## config.mk

```make
export PLATFORM = ihp-sg13g2
export DESIGN_NAME = mem_port
export DESIGN_NICKNAME = d
export VERILOG_FILES = /design/src/rtl/mem_port_pkg.sv /design/src/rtl/mem_port_timer.sv /design/src/rtl/mem_port.sv
export SDC_FILE = /design/constraint.sdc
export NUM_CORES = 1
export LEC_CHECK = 0
export ABC_AREA = 1
export BUFFER_PORTS_ARGS = -buffer_cell sg13g2_buf_1
export CAP_MARGIN = 20
export CELL_PAD_IN_SITES_DETAIL_PLACEMENT = 1
export CELL_PAD_IN_SITES_GLOBAL_PLACEMENT = 1
export CORE_ASPECT_RATIO = 1.4
export CORE_MARGIN = 24
export CORE_UTILIZATION = 32
export CTS_CLUSTER_DIAMETER = 50
export DETAILED_ROUTE_END_ITERATION = 6
export PLACE_DENSITY_LB_ADDON = 0.1
export SLEW_MARGIN = 20
export SYNTH_ARGS = -nofsm -noshare
export SYNTH_HDL_FRONTEND = slang
export SYNTH_HIERARCHICAL = 1
export SYNTH_SLANG_ARGS = --single-unit
```

## constraint.sdc

```tcl
create_clock -name clk -period 2.4 [get_ports clk]
set_clock_uncertainty 0.2 [all_clocks]
set_input_delay 0.48 -clock clk [delete_from_list [all_inputs] [get_ports clk]]
set_output_delay 0.48 -clock clk [all_outputs]
set_load 0.1 [all_outputs]
```

## src/rtl/mem_port_pkg.sv

```systemverilog
// Shared types and default widths for the CPU memory port.
package mem_port_pkg;

  localparam int DEF_DATA_W  = 32;
  localparam int DEF_ADDR_W  = 9;
  localparam int DEF_TIMEOUT = 16;

  typedef enum logic [1:0] {
    ST_IDLE  = 2'd0,
    ST_READ  = 2'd1,
    ST_WRITE = 2'd2,
    ST_DONE  = 2'd3
  } state_t;

endpackage

```

## src/rtl/mem_port_timer.sv

```systemverilog
// Watchdog cycle counter for memory accesses. Flags expiry on the cycle
// where TIMEOUT enabled cycles have been seen without a clear.
module mem_port_timer
  import mem_port_pkg::*;
#(
  parameter int TIMEOUT = DEF_TIMEOUT
) (
  input  logic clk,
  input  logic reset,
  input  logic clear,
  input  logic enable,
  output logic expired
);

  localparam int CNT_W = $clog2(TIMEOUT + 1);

  logic [CNT_W-1:0] cnt;

  // Count enabled cycles; clear wins, and the count holds once expired.
  always_ff @(posedge clk or posedge reset) begin
    if (reset) begin
      cnt <= '0;
    end else if (clear) begin
      cnt <= '0;
    end else if (enable && !expired) begin
      cnt <= cnt + CNT_W'(1);
    end
  end

  assign expired = enable && (cnt == CNT_W'(TIMEOUT - 1));

endmodule

```

## src/rtl/mem_port.sv

```systemverilog
// CPU memory port: MAR/MDR registers plus a small read/write handshake FSM
// toward a memory with a completion strobe (mem_ack).
// Optional feature: define MEM_PORT_TIMEOUT_EN to add a watchdog that ends
// an unacknowledged access after TIMEOUT cycles and raises a sticky err.
module mem_port
  import mem_port_pkg::*;
#(
  parameter int DATA_W  = DEF_DATA_W,
  parameter int ADDR_W  = DEF_ADDR_W,
  parameter int TIMEOUT = DEF_TIMEOUT
) (
  input  logic              clk,
  input  logic              reset,
  input  logic [DATA_W-1:0] bus_in,
  input  logic              mar_load,
  input  logic              mdr_load,
  input  logic              mdr_out,
  input  logic              rd_req,
  input  logic              wr_req,
  output logic [DATA_W-1:0] bus_out,
  output logic              busy,
  output logic              done,
  output logic              err,
  output logic [ADDR_W-1:0] mem_addr,
  output logic [DATA_W-1:0] mem_wdata,
  output logic              mem_re,
  output logic              mem_we,
  input  logic [DATA_W-1:0] mem_rdata,
  input  logic              mem_ack
);

  state_t            state;
  state_t            state_nxt;
  logic [ADDR_W-1:0] mar;
  logic [DATA_W-1:0] mdr;
  logic              tmo_expired;

`ifdef MEM_PORT_TIMEOUT_EN
  logic tmo_en;
  logic err_q;
  logic req_accept;

  assign tmo_en     = (state == ST_READ) || (state == ST_WRITE);
  assign req_accept = (state == ST_IDLE) && (rd_req || wr_req);

  mem_port_timer #(
    .TIMEOUT (TIMEOUT)
  ) u_timer (
    .clk     (clk),
    .reset   (reset),
    .clear   (!tmo_en),
    .enable  (tmo_en),
    .expired (tmo_expired)
  );

  // err is set by a timeout that is not rescued by a same-cycle ack and
  // stays set until the next accepted request.
  always_ff @(posedge clk or posedge reset) begin
    if (reset) begin
      err_q <= 1'b0;
    end else if (req_accept) begin
      err_q <= 1'b0;
    end else if (tmo_expired && !mem_ack) begin
      err_q <= 1'b1;
    end
  end

  assign err = err_q;
`else
  assign tmo_expired = 1'b0;
  assign err         = 1'b0;

  // TIMEOUT only matters with the watchdog; keep it referenced so the
  // parameter list is identical in both builds.
  if (TIMEOUT < 1) begin : g_tmo_unused
  end
`endif

  // FSM state register.
  always_ff @(posedge clk or posedge reset) begin
    if (reset) begin
      state <= ST_IDLE;
    end else begin
      state <= state_nxt;
    end
  end

  // Next-state and decoded control outputs; read wins over write.
  always_comb begin
    state_nxt = state;
    mem_re    = 1'b0;
    mem_we    = 1'b0;
    busy      = 1'b1;
    done      = 1'b0;
    case (state)
      ST_IDLE: begin
        busy = 1'b0;
        if (rd_req) begin
          state_nxt = ST_READ;
        end else if (wr_req) begin
          state_nxt = ST_WRITE;
        end
      end
      ST_READ: begin
        mem_re = 1'b1;
        if (mem_ack || tmo_expired) begin
          state_nxt = ST_DONE;
        end
      end
      ST_WRITE: begin
        mem_we = 1'b1;
        if (mem_ack || tmo_expired) begin
          state_nxt = ST_DONE;
        end
      end
      ST_DONE: begin
        done      = 1'b1;
        state_nxt = ST_IDLE;
      end
      default: begin
        state_nxt = ST_IDLE;
      end
    endcase
  end

  // MAR/MDR: bus loads only while idle; read data lands in MDR on ack.
  always_ff @(posedge clk or posedge reset) begin
    if (reset) begin
      mar <= '0;
      mdr <= '0;
    end else begin
      if (state == ST_IDLE) begin
        if (mar_load) begin
          mar <= bus_in[ADDR_W-1:0];
        end
        if (mdr_load) begin
          mdr <= bus_in;
        end
      end else if ((state == ST_READ) && mem_ack) begin
        mdr <= mem_rdata;
      end
    end
  end

  assign mem_addr  = mar;
  assign mem_wdata = mdr;
  assign bus_out   = mdr_out ? mdr : '0;

endmodule
```

# Yosys cells after proc, flatten, opt, wreduce, memory -nomap -nowiden
# Index checks and enable logic that the tools add are counted.
# W data, S select, Z words.
dict set report word_totals {
  out_inout_bits 78
  regBits 43
  wordCells 28
}
dict set report classes {
  muxes 12
  eq_ne 6
  reduce_logical 7
}
# operator n
set ops {}
lappend ops {{$mux W32} 4}
lappend ops {{$mux W2} 3}
lappend ops {{$pmux W2 S3} 1}
lappend ops {{$reduce_and A2 Y1} 3}
lappend ops {{$eq A2 B2 Y1 const B} 2}
lappend ops {{$mux W1} 4}
lappend ops {{$ne A3 B3 Y1 const B} 1}
lappend ops {{$eq A2 B1 Y1 const B} 1}
lappend ops {{$logic_not A2 Y1} 1}
lappend ops {{$ne A2 B1 Y1 const B} 1}
lappend ops {{$ne A2 B2 Y1 const B} 1}
lappend ops {{$reduce_bool A2 Y1} 1}
lappend ops {{$reduce_or A2 Y1} 1}
lappend ops {{$logic_and A1 B1 Y1} 1}

# Longest topological paths before layout
# Gate-level depths: netlist (run 1).
dict set report depth {
  depth_word 4
  ltp_mapped 8
}

# Least setup slack after synthesis (run 1)
# Ideal clock, no wire load.
dict set report synth_timing {
  path_kind {input-to-output}
  start {in mdr_out}
  end {out bus_out[2]}
  required_time_ns 1.720
  setup_slack_ns 0.595
  cell_stages 4
  arrival_ns 1.125
  path_buffers 2
  cell_sequence {buf_1 > buf_1 > nand2_1 > inv_1}
}
dict set report synth_via {
  elab_chain_cells 1
}
# element line_no
set synth_rtl {}
lappend synth_rtl {{start: declaration} mem_port.sv:17} ;# input logic mdr_out,
lappend synth_rtl {{$mux W32} mem_port.sv:147} ;# assign bus_out = mdr_out ? mdr : '0;
lappend synth_rtl {{end: declaration} mem_port.sv:20} ;# output logic [DATA_W-1:0] bus_out,
# No other way between the ends.

# Worst setup path in the final report (run 1)
dict set report layout_timing {
  start {in mdr_out}
  end {out bus_out[30]}
}
# Same word-level chain as after synthesis.

==> results of run 1 <==
## state kept, by name, indices dropped and copies added, names as in the netlist
name       count
mem_wdata     32
mem_addr       9
state          2
## layer usage
layer	vias up	part of all wire	wire (um)
Metal1	1405	-	-
Metal2	1055	0.56	7330
Metal3	6	0.44	5840
Metal4	0	0.0026	34
Metal5	-	0	0
## cell usage in the layout, fill, tap and decap left out
master    netlist  routed
nor2b_1         1       1
inv_2           1       1
nand3_1         3       3
nand2_2         1       1
buf_4           6       9
a21oi_1        55      55
nor2_1         56      56
nand3b_1        1       1
buf_2           6      29
nor2_2          1       1
dfrbpq_1       43      43
buf_1           9     154
xor2_1          1       1
o21ai_1         9       9
tielo           1       1
xnor2_1         1       1
nand2_1        79      79
inv_1          70      75
## power groups by stage
stage | Clock (uW) | Combinational (uW) | Sequential, uW
after global placement | 0 | 2800 | 1640
final | 303 | 2800 | 1630
after detailed placement | 0 | 2830 | 1640
after global routing | 349 | 2980 | 1670
after CTS | 314 | 2840 | 1640
after floorplan | 0 | 1250 | 2680
## final timing paths
check | from | endpoint | slack, ns | depth (start not counted)
setup / recovery | mdr_out | bus_out[30] | 0.47 | 6
hold / removal | mem_addr[2] | mem_addr[2] | 0.09 | 2
setup reg to reg | state[0] | mem_wdata[4] | 0.79 | 8
hold reg to reg | mem_addr[2] | mem_addr[2] | 0.09 | 2
max in group asynchronous | reset | state[1] | 1.14 | 5
min in group asynchronous | reset | mem_wdata[12] | 0.34 | 2
## cells by family after synthesis
| kind of cell | Yosys count | share of synthesized area |
|---|---|---|
| and+or+nand+nor | 142 | 0.240 |
| buffers and inverters | 92 | 0.136 |
| AOI/OAI and AO/OA | 64 | 0.133 |
| DFF | 43 | 0.482 |
| xor gates and xnor gates | 2 | 0.00664 |
| other | 1 | 0.00166 |
## layout make-up
cell class	count	share of cell area
Clock inverter	5	0.00477
Tie cell	1	0.00127
Inverter	71	0.0681
Sequential cell	43	0.370
Clock buffer	9	0.0229
Timing Repair Buffer	183	0.242
Multi-Input combinational cell	208	0.291
## metrics by stage
step           hold slack, ns  power (uW)  utilization  cells  worst slack, ns
2_1_floorplan           0.145        3930            -    344            0.595
3_3_place_gp           0.0783        4440        0.426    506            0.477
3_5_place_dp           0.0821        4480        0.426    506            0.447
4_1_cts                0.0955        4790        0.438    520            0.443
5_1_grt                 0.106        5000        0.438    520            0.379
6_report               0.0926        4730        0.438    520            0.469
## worst max-delay path, delay by kind of cell
kind                   cells  cell delay, ns
AND/OR/NAND/NOR            1            0.08
buffers and inverters      5            0.69
==> results.ini, run 1 <==
[outcome]
outcome = finished, final reports clean

[layout]
syn2layout_area_growth_pct = 30.5
design_area_um2 = 5700
drive_gt1_frac = 0.0788
diodes = 0
seq_area_um2 = 2110
nNetsFinal = 589
fill_cells = 1047
multi_input_area_um2 = 1660

[clock_network]
clk_pin_slew_ns = 0.04
clockBufferDepth = 2
cts_num_sinks = 43
cts_resized = 0
tritoncts = built
cts_hold_buf = 0
cts_made_buffers = 9
cts_setup_buffers = 0
cts_root_buf = buf_4
htree_levels = 3
clk-insertion-delay-late_ns = 0.22

[global_routing]
use_metal2 = 0.173
antenna_found_initial = 0
grt_max_degree = 9
grtUsagemetal4 = 0
grtUsageTotal = 0.0664
grt.busiest_layer = Metal2
grt_pass1_vias = 2750
grt_overflow = 0
grt_pass1_wl_um = 19500
metal3_usage = 0.102

[floorplan]
dieArea_um2 = 27300
ioPinCount = 150
coreArea_um2 = 13000
start_util = 0.336
die_w_um = 147
rows = 35
taps = 0
fp.dieH_um = 186

[synth]
synth_commonest_cells = nand2_1, inv_1, nor2_1
syn-num-nets = 416
postSynthCellCount = 344
synth_seq_cells = 43
syn_avg_cell_area_um2 = 12.7
synth_area_um2 = 4370
synth_flop_cell = dfrbpq_1
synth_top_area_cell = dfrbpq_1
yosysUniqueCellTypes = 18
yosysMostFrequentCell = nand2_1
synth_warnings = 3
synthTopCellsByArea = dfrbpq_1, nand2_1, a21oi_1
yosysTopAreaCellShare = 0.482
yosysSeqAreaShare = 0.482

[timing]
maxSlewViolCount = 0
finalCritPeriodShare = 0.805
min_period_ns = 1.93
grt_setup_unrepaired = false
worst_pin_slew_ns = 0.457
slew_headroom = 0.818
setup_tns_ns = 0
fmax_ghz = 0.518
drv_fanout = 0
hold_viol = 0
setup_viol = 0

[worst_setup_path]
critPathArrivalTime_ns = 1.25
criticalPathCategory = input pin to primary output
end_kind = primary output
critPathSlowestCell = buf_2
crit_fanout = 8
crit_required_ns = 1.72
path_cells = buf_1, buf_2, buf_1, nand2_1, inv_1, buf_2
start_kind = input pin
max_stage_delay_ns = 0.22

[power_and_ir_drop]
power_frac_comb = 0.592
share_seq_of_total_power = 0.344
p_leak_uw = 0.423
clock_power_share = 0.064
power.density_nw_per_um2 = 829
switching_share = 0.564
p_switching_uw = 2670
ir_worst_vdd_mv = 8.16
p_int_uw = 2060

[drt]
via_per_inst = 4.74
avgRoutedWirePerCell_um = 25.4
first_pass_iters = 4
drc = 0
final_antenna_net_count = 0
dr_total_vias = 2466
drtIter0Drc = 75
finalWirelength_um = 13200

[min_path]
hold_class = flop to flop

[placed_design]
routabilityCongestion = 0.568
placed_area_um2 = 5540
port_buffers = 148
hpwl_um = 11600

[run]
cap_violations = 0

Note: power is estimated with default switching activity, not from simulation.
==> run 2: changes to the inputs <==
Settings changed: ABC_AREA 1 to 0.
Clock period 2.4 ns to 1.81 ns, I/O delays scaled along.
==> run 2 against run 1 <==
  * Sequential share of layout area decreased by 0.84 points
  * Via count decreased by 29%
  * Combinational power increased by 52%
  * Final cell count decreased by 33%
  * Cell area increased by 2.3%
  * Wire length decreased by 13%
  * Critical endpoint is now mem_re
  * Largest power group unchanged
  * Highest routed layer unchanged
==> results.ini, run 2 <==
[outcome]
outcome = finished, final reports clean

[clock_network]
htree_levels = 3  ; unchanged
clk-insertion-delay-late_ns = 0.22  ; about the same
cts_made_buffers = 9  ; unchanged
clockBufferDepth = 2  ; unchanged
cts_num_sinks = 43  ; unchanged
cts_root_buf = buf_4
cts_setup_buffers = 0  ; unchanged
clk_pin_slew_ns = 0.04  ; about the same
cts_resized = 0  ; unchanged
tritoncts = built
cts_hold_buf = 0  ; unchanged

[timing]
grt_setup_unrepaired = false
finalCritPeriodShare = 0.865
setup_viol = 0  ; unchanged
slew_headroom = 0.819  ; +0.00142
min_period_ns = 1.57
fmax_ghz = 0.638
hold_viol = 0  ; unchanged
setup_tns_ns = 0  ; unchanged
drv_fanout = 0  ; unchanged
maxSlewViolCount = 0  ; unchanged
worst_pin_slew_ns = 0.453  ; -0.00356 ns

[worst_setup_path]
critPathArrivalTime_ns = 1.00  ; -0.25 ns
start_kind = flop
crit_required_ns = 1.25  ; -0.47 ns
end_kind = primary output
crit_fanout = 7  ; -1
criticalPathCategory = flop to primary output

[drt]
via_per_inst = 5.03  ; +6.1%
drtIter0Drc = 44  ; -41%
wl_metal4_um = 11  ; -68%
avgRoutedWirePerCell_um = 32.9  ; +29%
final_antenna_net_count = 0  ; unchanged
routed-wl-metal3_um = 5300  ; -9.3%
finalWirelength_um = 11500  ; -13%
dr_total_vias = 1756  ; -29%
first_pass_iters = 4  ; unchanged
metal2_length_um = 6160  ; -16%
drc = 0  ; unchanged

[layout]
fill_cells = 880  ; -16%
nNetsFinal = 418  ; -29%
syn2layout_area_growth_pct = 39.7
mostFrequentLayoutCell = buf_1
largest_reg_flops = 32  ; unchanged
final_cell_mix = buf_1, mux2_1, dfrbpq_1
diodes = 0  ; unchanged
drive_gt1_frac = 0.160  ; +0.0816
design_area_um2 = 5830  ; +2.3%

[global_routing]
grtUsageTotal = 0.0598  ; -0.00663
grt_max_degree = 9  ; unchanged
grt_overflow = 0  ; unchanged
grt_pass1_wl_um = 16700  ; -14%
antenna_found_initial = 0  ; unchanged
grt_pass1_vias = 2134  ; -22%

[floorplan]
rows = 35  ; unchanged
start_util = 0.327  ; -0.00839
fp.dieH_um = 183  ; -1.7%
taps = 0  ; unchanged
coreArea_um2 = 12800  ; -2.0%
dieArea_um2 = 26500  ; -3.1%
die_w_um = 145  ; -1.5%
ioPinCount = 150  ; unchanged

[power_and_ir_drop]
power_frac_comb = 0.624  ; +0.032
power.density_nw_per_um2 = 1170  ; +41%
clock_power_share = 0.059  ; -0.005
p_leak_uw = 0.448  ; +5.8%
switching_share = 0.502  ; -0.0623
share_seq_of_total_power = 0.317  ; -0.027
p_switching_uw = 3420  ; +28%
ir_worst_vdd_mv = 5.60  ; -31%
p_int_uw = 3390  ; +65%

[synth]
synth_warnings = 3  ; unchanged
synth_top_area_cell = dfrbpq_1
yosysUniqueCellTypes = 18  ; unchanged
yosysTopAreaCellShare = 0.504  ; +0.0222
postSynthCellCount = 178  ; -48%
syn_avg_cell_area_um2 = 23.5  ; +85%
synth_commonest_cells = mux2_1, dfrbpq_1, and2_1
synth_flop_cell = dfrbpq_1
synth_area_um2 = 4180  ; -4.4%
yosysSeqAreaShare = 0.504  ; +0.0222
synthTopCellsByArea = dfrbpq_1, mux2_1, and2_1
yosysMostFrequentCell = mux2_1
synth_seq_cells = 43  ; unchanged
syn-num-nets = 250  ; -40%

[placed_design]
placed_area_um2 = 5680  ; +2.4%
routabilityCongestion = 0.604  ; +6.4%
port_buffers = 148  ; unchanged
hpwl_um = 10100  ; -12%

[run]
cap_violations = 0  ; unchanged

[min_path]
hold_class = flop to flop

-- run 2: cell count changes after synthesis, sizes merged, moves of 2 or more --
| cell | delta |
|---|---|
| a21oi | -54 |
| nor2 | -56 |
| buf | -7 |
| nand3 | -3 |
| and2 | +33 |
| mux2 | +74 |
| nand2b | +2 |
| inv | -68 |
| nand2 | -78 |
| o21ai | -8 |
-- run 2: path summary, 6_finish.rpt --
kind / start / to / depth (start not counted) / slack, ns
setup / recovery: state[0] / mem_re / 2 / 0.24
hold / removal: mem_addr[1] / mem_addr[1] / 1 / 0.12
setup reg to reg: state[0] / mem_wdata[17] / 5 / 0.43
hold reg to reg: mem_addr[1] / mem_addr[1] / 1 / 0.12
max in group asynchronous: reset / mem_wdata[23] / 4 / 0.78
min in group asynchronous: reset / mem_wdata[4] / 2 / 0.27
-- run 2: worst max-delay path, cell delays in order, from the launching register on --
cell and delay [ns]:
dfrbpq_1 0.26, nor2b_1 0.15, buf_1 0.37
-- run 2: logic make-up (layout without fill, tap and decap cells) --
family / Yosys count / in the layout / synth area share
other: 1 / 1 / 0.00174
flip-flops: 43 / 43 / 0.504
multiplexers: 74 / 74 / 0.322
buffers and inverters: 17 / 188 / 0.0769
AO/OA/AOI/OAI: 3 / 3 / 0.00694
AND/OR/NAND/NOR: 40 / 40 / 0.0878
-- run 2: cell type report --
type / count / area, um^2 / share of cell area
clock buffer: 9 / 131 / 0.0224
clock inverter: 5 / 27.2 / 0.00467
inverter: 3 / 16.3 / 0.00280
multi-input combinational: 117 / 1740 / 0.299
sequential: 43 / 2110 / 0.361
tie: 1 / 7.26 / 0.00124
timing repair buffer: 171 / 1800 / 0.309
-- run 2: power groups by stage --
stage               Sequential [uW]  Clock, uW  Combinational [uW]
floorplan                      3690          0                1940
global placement               2180          0                4290
detailed placement             2180          0                4310
CTS                            2170        417                4310
global route                   2220        457                4410
finish                         2160        400                4250
-- run 2: per-stage QoR --
step                power (uW)   util  hold WS [ns]  cells  worst slack, ns
floorplan                 5630      -         0.109    178            0.283
global placement          6470  0.445         0.109    335            0.235
detailed placement        6490  0.445         0.112    335            0.217
CTS                       6900  0.457         0.116    349            0.213
global route              7080  0.457         0.115    349            0.155
finish                    6810  0.457         0.118    349            0.243
-- run 2: routing by layer --
metal,track usage,share of wire,vias to the layer above
Metal1,-,-,977
Metal2,0.146,0.54,776
Metal3,0.0985,0.46,3
Metal4,0,0.00096,0
Metal5,0,0,-
==> run 3: changes to the inputs <==
--- a/constraint.sdc
+++ b/constraint.sdc
@@ -3,3 +3,3 @@
 set_input_delay 0.362 -clock clk [delete_from_list [all_inputs] [get_ports clk]]
 set_output_delay 0.362 -clock clk [all_outputs]
-set_load 0.1 [all_outputs]
+set_load 0.02 [all_outputs]
==> run 3 against run 2 <==
  * Sequential power is essentially flat
  * Die area is the same
  * Power shrank 35%
  * Via count up 0.11%
  * Wire length down 1.1%
  * Cell area fell by 9.2%
  * Clock power is 1% higher
  * Global-route usage fell by 0.12 points
  * Final cell count grew 0.57%
  * Worst hold slack better by 0.00079 ns
  * Critical endpoint is now bus_out[23]
  * Largest power group is now sequential cells
==> results.ini, run 3 (synthesized netlist as in run 2, its figures left out) <==
[timing]
worst_pin_slew_ns = 0.275  ; -0.178 ns
slew_headroom = 0.890  ; +0.0711
hold_viol = 0  ; unchanged
drv_fanout = 0  ; unchanged
min_period_ns = 1.50  ; -0.0710 ns
finalCritPeriodShare = 0.826  ; -0.0392
grt_setup_unrepaired = false
setup_tns_ns = 0  ; unchanged
setup_viol = 0  ; unchanged
maxSlewViolCount = 0  ; unchanged
fmax_ghz = 0.669  ; +4.8%

[worst_setup_path]
end_kind = primary output
reg2reg_slack_ns = 0.42  ; about the same
timing.reg2reg.worst_path_depth = 5  ; unchanged
start_kind = input pin
crit_required_ns = 1.25  ; about the same
rr_startpoint = state[0]
criticalPathCategory = input pin to primary output
r2r-end = mem_wdata[17]
critPathArrivalTime_ns = 0.93  ; -0.07 ns
crit_fanout = 8  ; +1

[floorplan]
dieArea_um2 = 26500  ; unchanged
taps = 0  ; unchanged
start_util = 0.327  ; unchanged
rows = 35  ; unchanged
coreArea_um2 = 12800  ; unchanged
die_w_um = 145  ; unchanged
ioPinCount = 150  ; unchanged
fp.dieH_um = 183  ; unchanged

[clock_network]
cts_hold_buf = 0  ; unchanged
clk-insertion-delay-late_ns = 0.23  ; about the same
tritoncts = built
cts_root_buf = buf_4
clk_pin_slew_ns = 0.04  ; about the same
cts_setup_buffers = 0  ; unchanged
clockBufferDepth = 2  ; unchanged
htree_levels = 3  ; unchanged
cts_resized = 0  ; unchanged
cts_num_sinks = 43  ; unchanged
cts_made_buffers = 9  ; unchanged

[global_routing]
grt_pass1_wl_um = 16400  ; -2.2%
antenna_found_initial = 0  ; unchanged
grt_pass1_vias = 2086  ; -2.2%
grt_overflow = 0  ; unchanged
grt_max_degree = 9  ; unchanged
grtUsageTotal = 0.0585  ; -0.00124

[layout]
fin_util = 0.415  ; -0.0421
diodes = 0  ; unchanged
nNetsFinal = 420  ; +0.48%
largest_reg_flops = 32  ; unchanged
syn2layout_area_growth_pct = 26.8
drive_gt1_frac = 0.0541  ; -0.106
final_cell_mix = buf_1, mux2_1, dfrbpq_1
mostFrequentLayoutCell = buf_1

[drt]
drtIter0Drc = 42  ; -4.5%
first_pass_iters = 4  ; unchanged
dr_total_vias = 1758  ; +0.11%
drc = 0  ; unchanged
finalWirelength_um = 11300  ; -1.1%
avgRoutedWirePerCell_um = 32.3  ; -1.7%
final_antenna_net_count = 0  ; unchanged
via_per_inst = 5.01  ; -0.46%

[run]
cap_violations = 0  ; unchanged

[min_path]
min_to = mem_addr[1]
hold_path_startpoint = mem_addr[1]
hold_class = flop to flop
holdPathStages = 1  ; unchanged

[placed_design]
routabilityCongestion = 0.613  ; +1.3%
port_buffers = 148  ; unchanged
hpwl_um = 9890  ; -2.4%

[power_and_ir_drop]
power.density_nw_per_um2 = 838  ; -28%
p_leak_uw = 0.462  ; +3.1%
ir_worst_vdd_mv = 4.22  ; -25%

[outcome]
outcome = finished, final reports clean

[run 3: changes by cell type in the layout (fill, tap and decap cells not counted), sizes merged]
cell | before | now
buf | 180 | 182
[run 3: final cells by class]
class	instances	area, um^2
Clock buffer	9	131
Clock inverter	5	27.2
Fill cell	915	7470
Inverter	3	16.3
Multi-Input combinational cell	117	1740
Sequential cell	43	2110
Tie cell	1	7.26
Timing Repair Buffer	173	1270
[run 3: critical path, stage by stage]
cell and delay, ns:
buf_1 0.06, buf_2 0.11, buf_1 0.16, and2_1 0.12, buf_1 0.13
[run 3: metal layers]
layer	GRT usage	vias up	routed length (um)
Metal1	-	986	-
Metal2	0.141	769	5950
Metal3	0.0981	3	5350
Metal4	0	0	42
Metal5	0	-	0
[run 3: worst max path at each step]
stage	startpoint	to	cells past startpoint
final	mdr_out	bus_out[23]	5
after global routing	mdr_out	bus_out[23]	5
after CTS	mdr_out	bus_out[23]	5
after detailed placement	mdr_out	bus_out[23]	5
after global placement	mdr_out	bus_out[30]	5
after floorplan	reset	mem_addr[0]	1
[run 3: power by group]
group | internal [uW] | switching (uW)
Combinational | 916 | 958
Sequential | 1950 | 213
Clock | 191 | 214
Total | 3050 | 1390
[run 3: through the flow]
step                      total power, uW  instances  setup WS, ns  cell area [um^2]  hold slack, ns
final                                4440        351         0.314              5300           0.119
after global routing                 4710        351         0.222              5300           0.109
after CTS                            4530        351         0.284              5300           0.111
after detailed placement             4120        337         0.285              5140           0.112
after global placement               4100        337         0.313              5140           0.109
after floorplan                      3650        178         0.290              4180           0.109
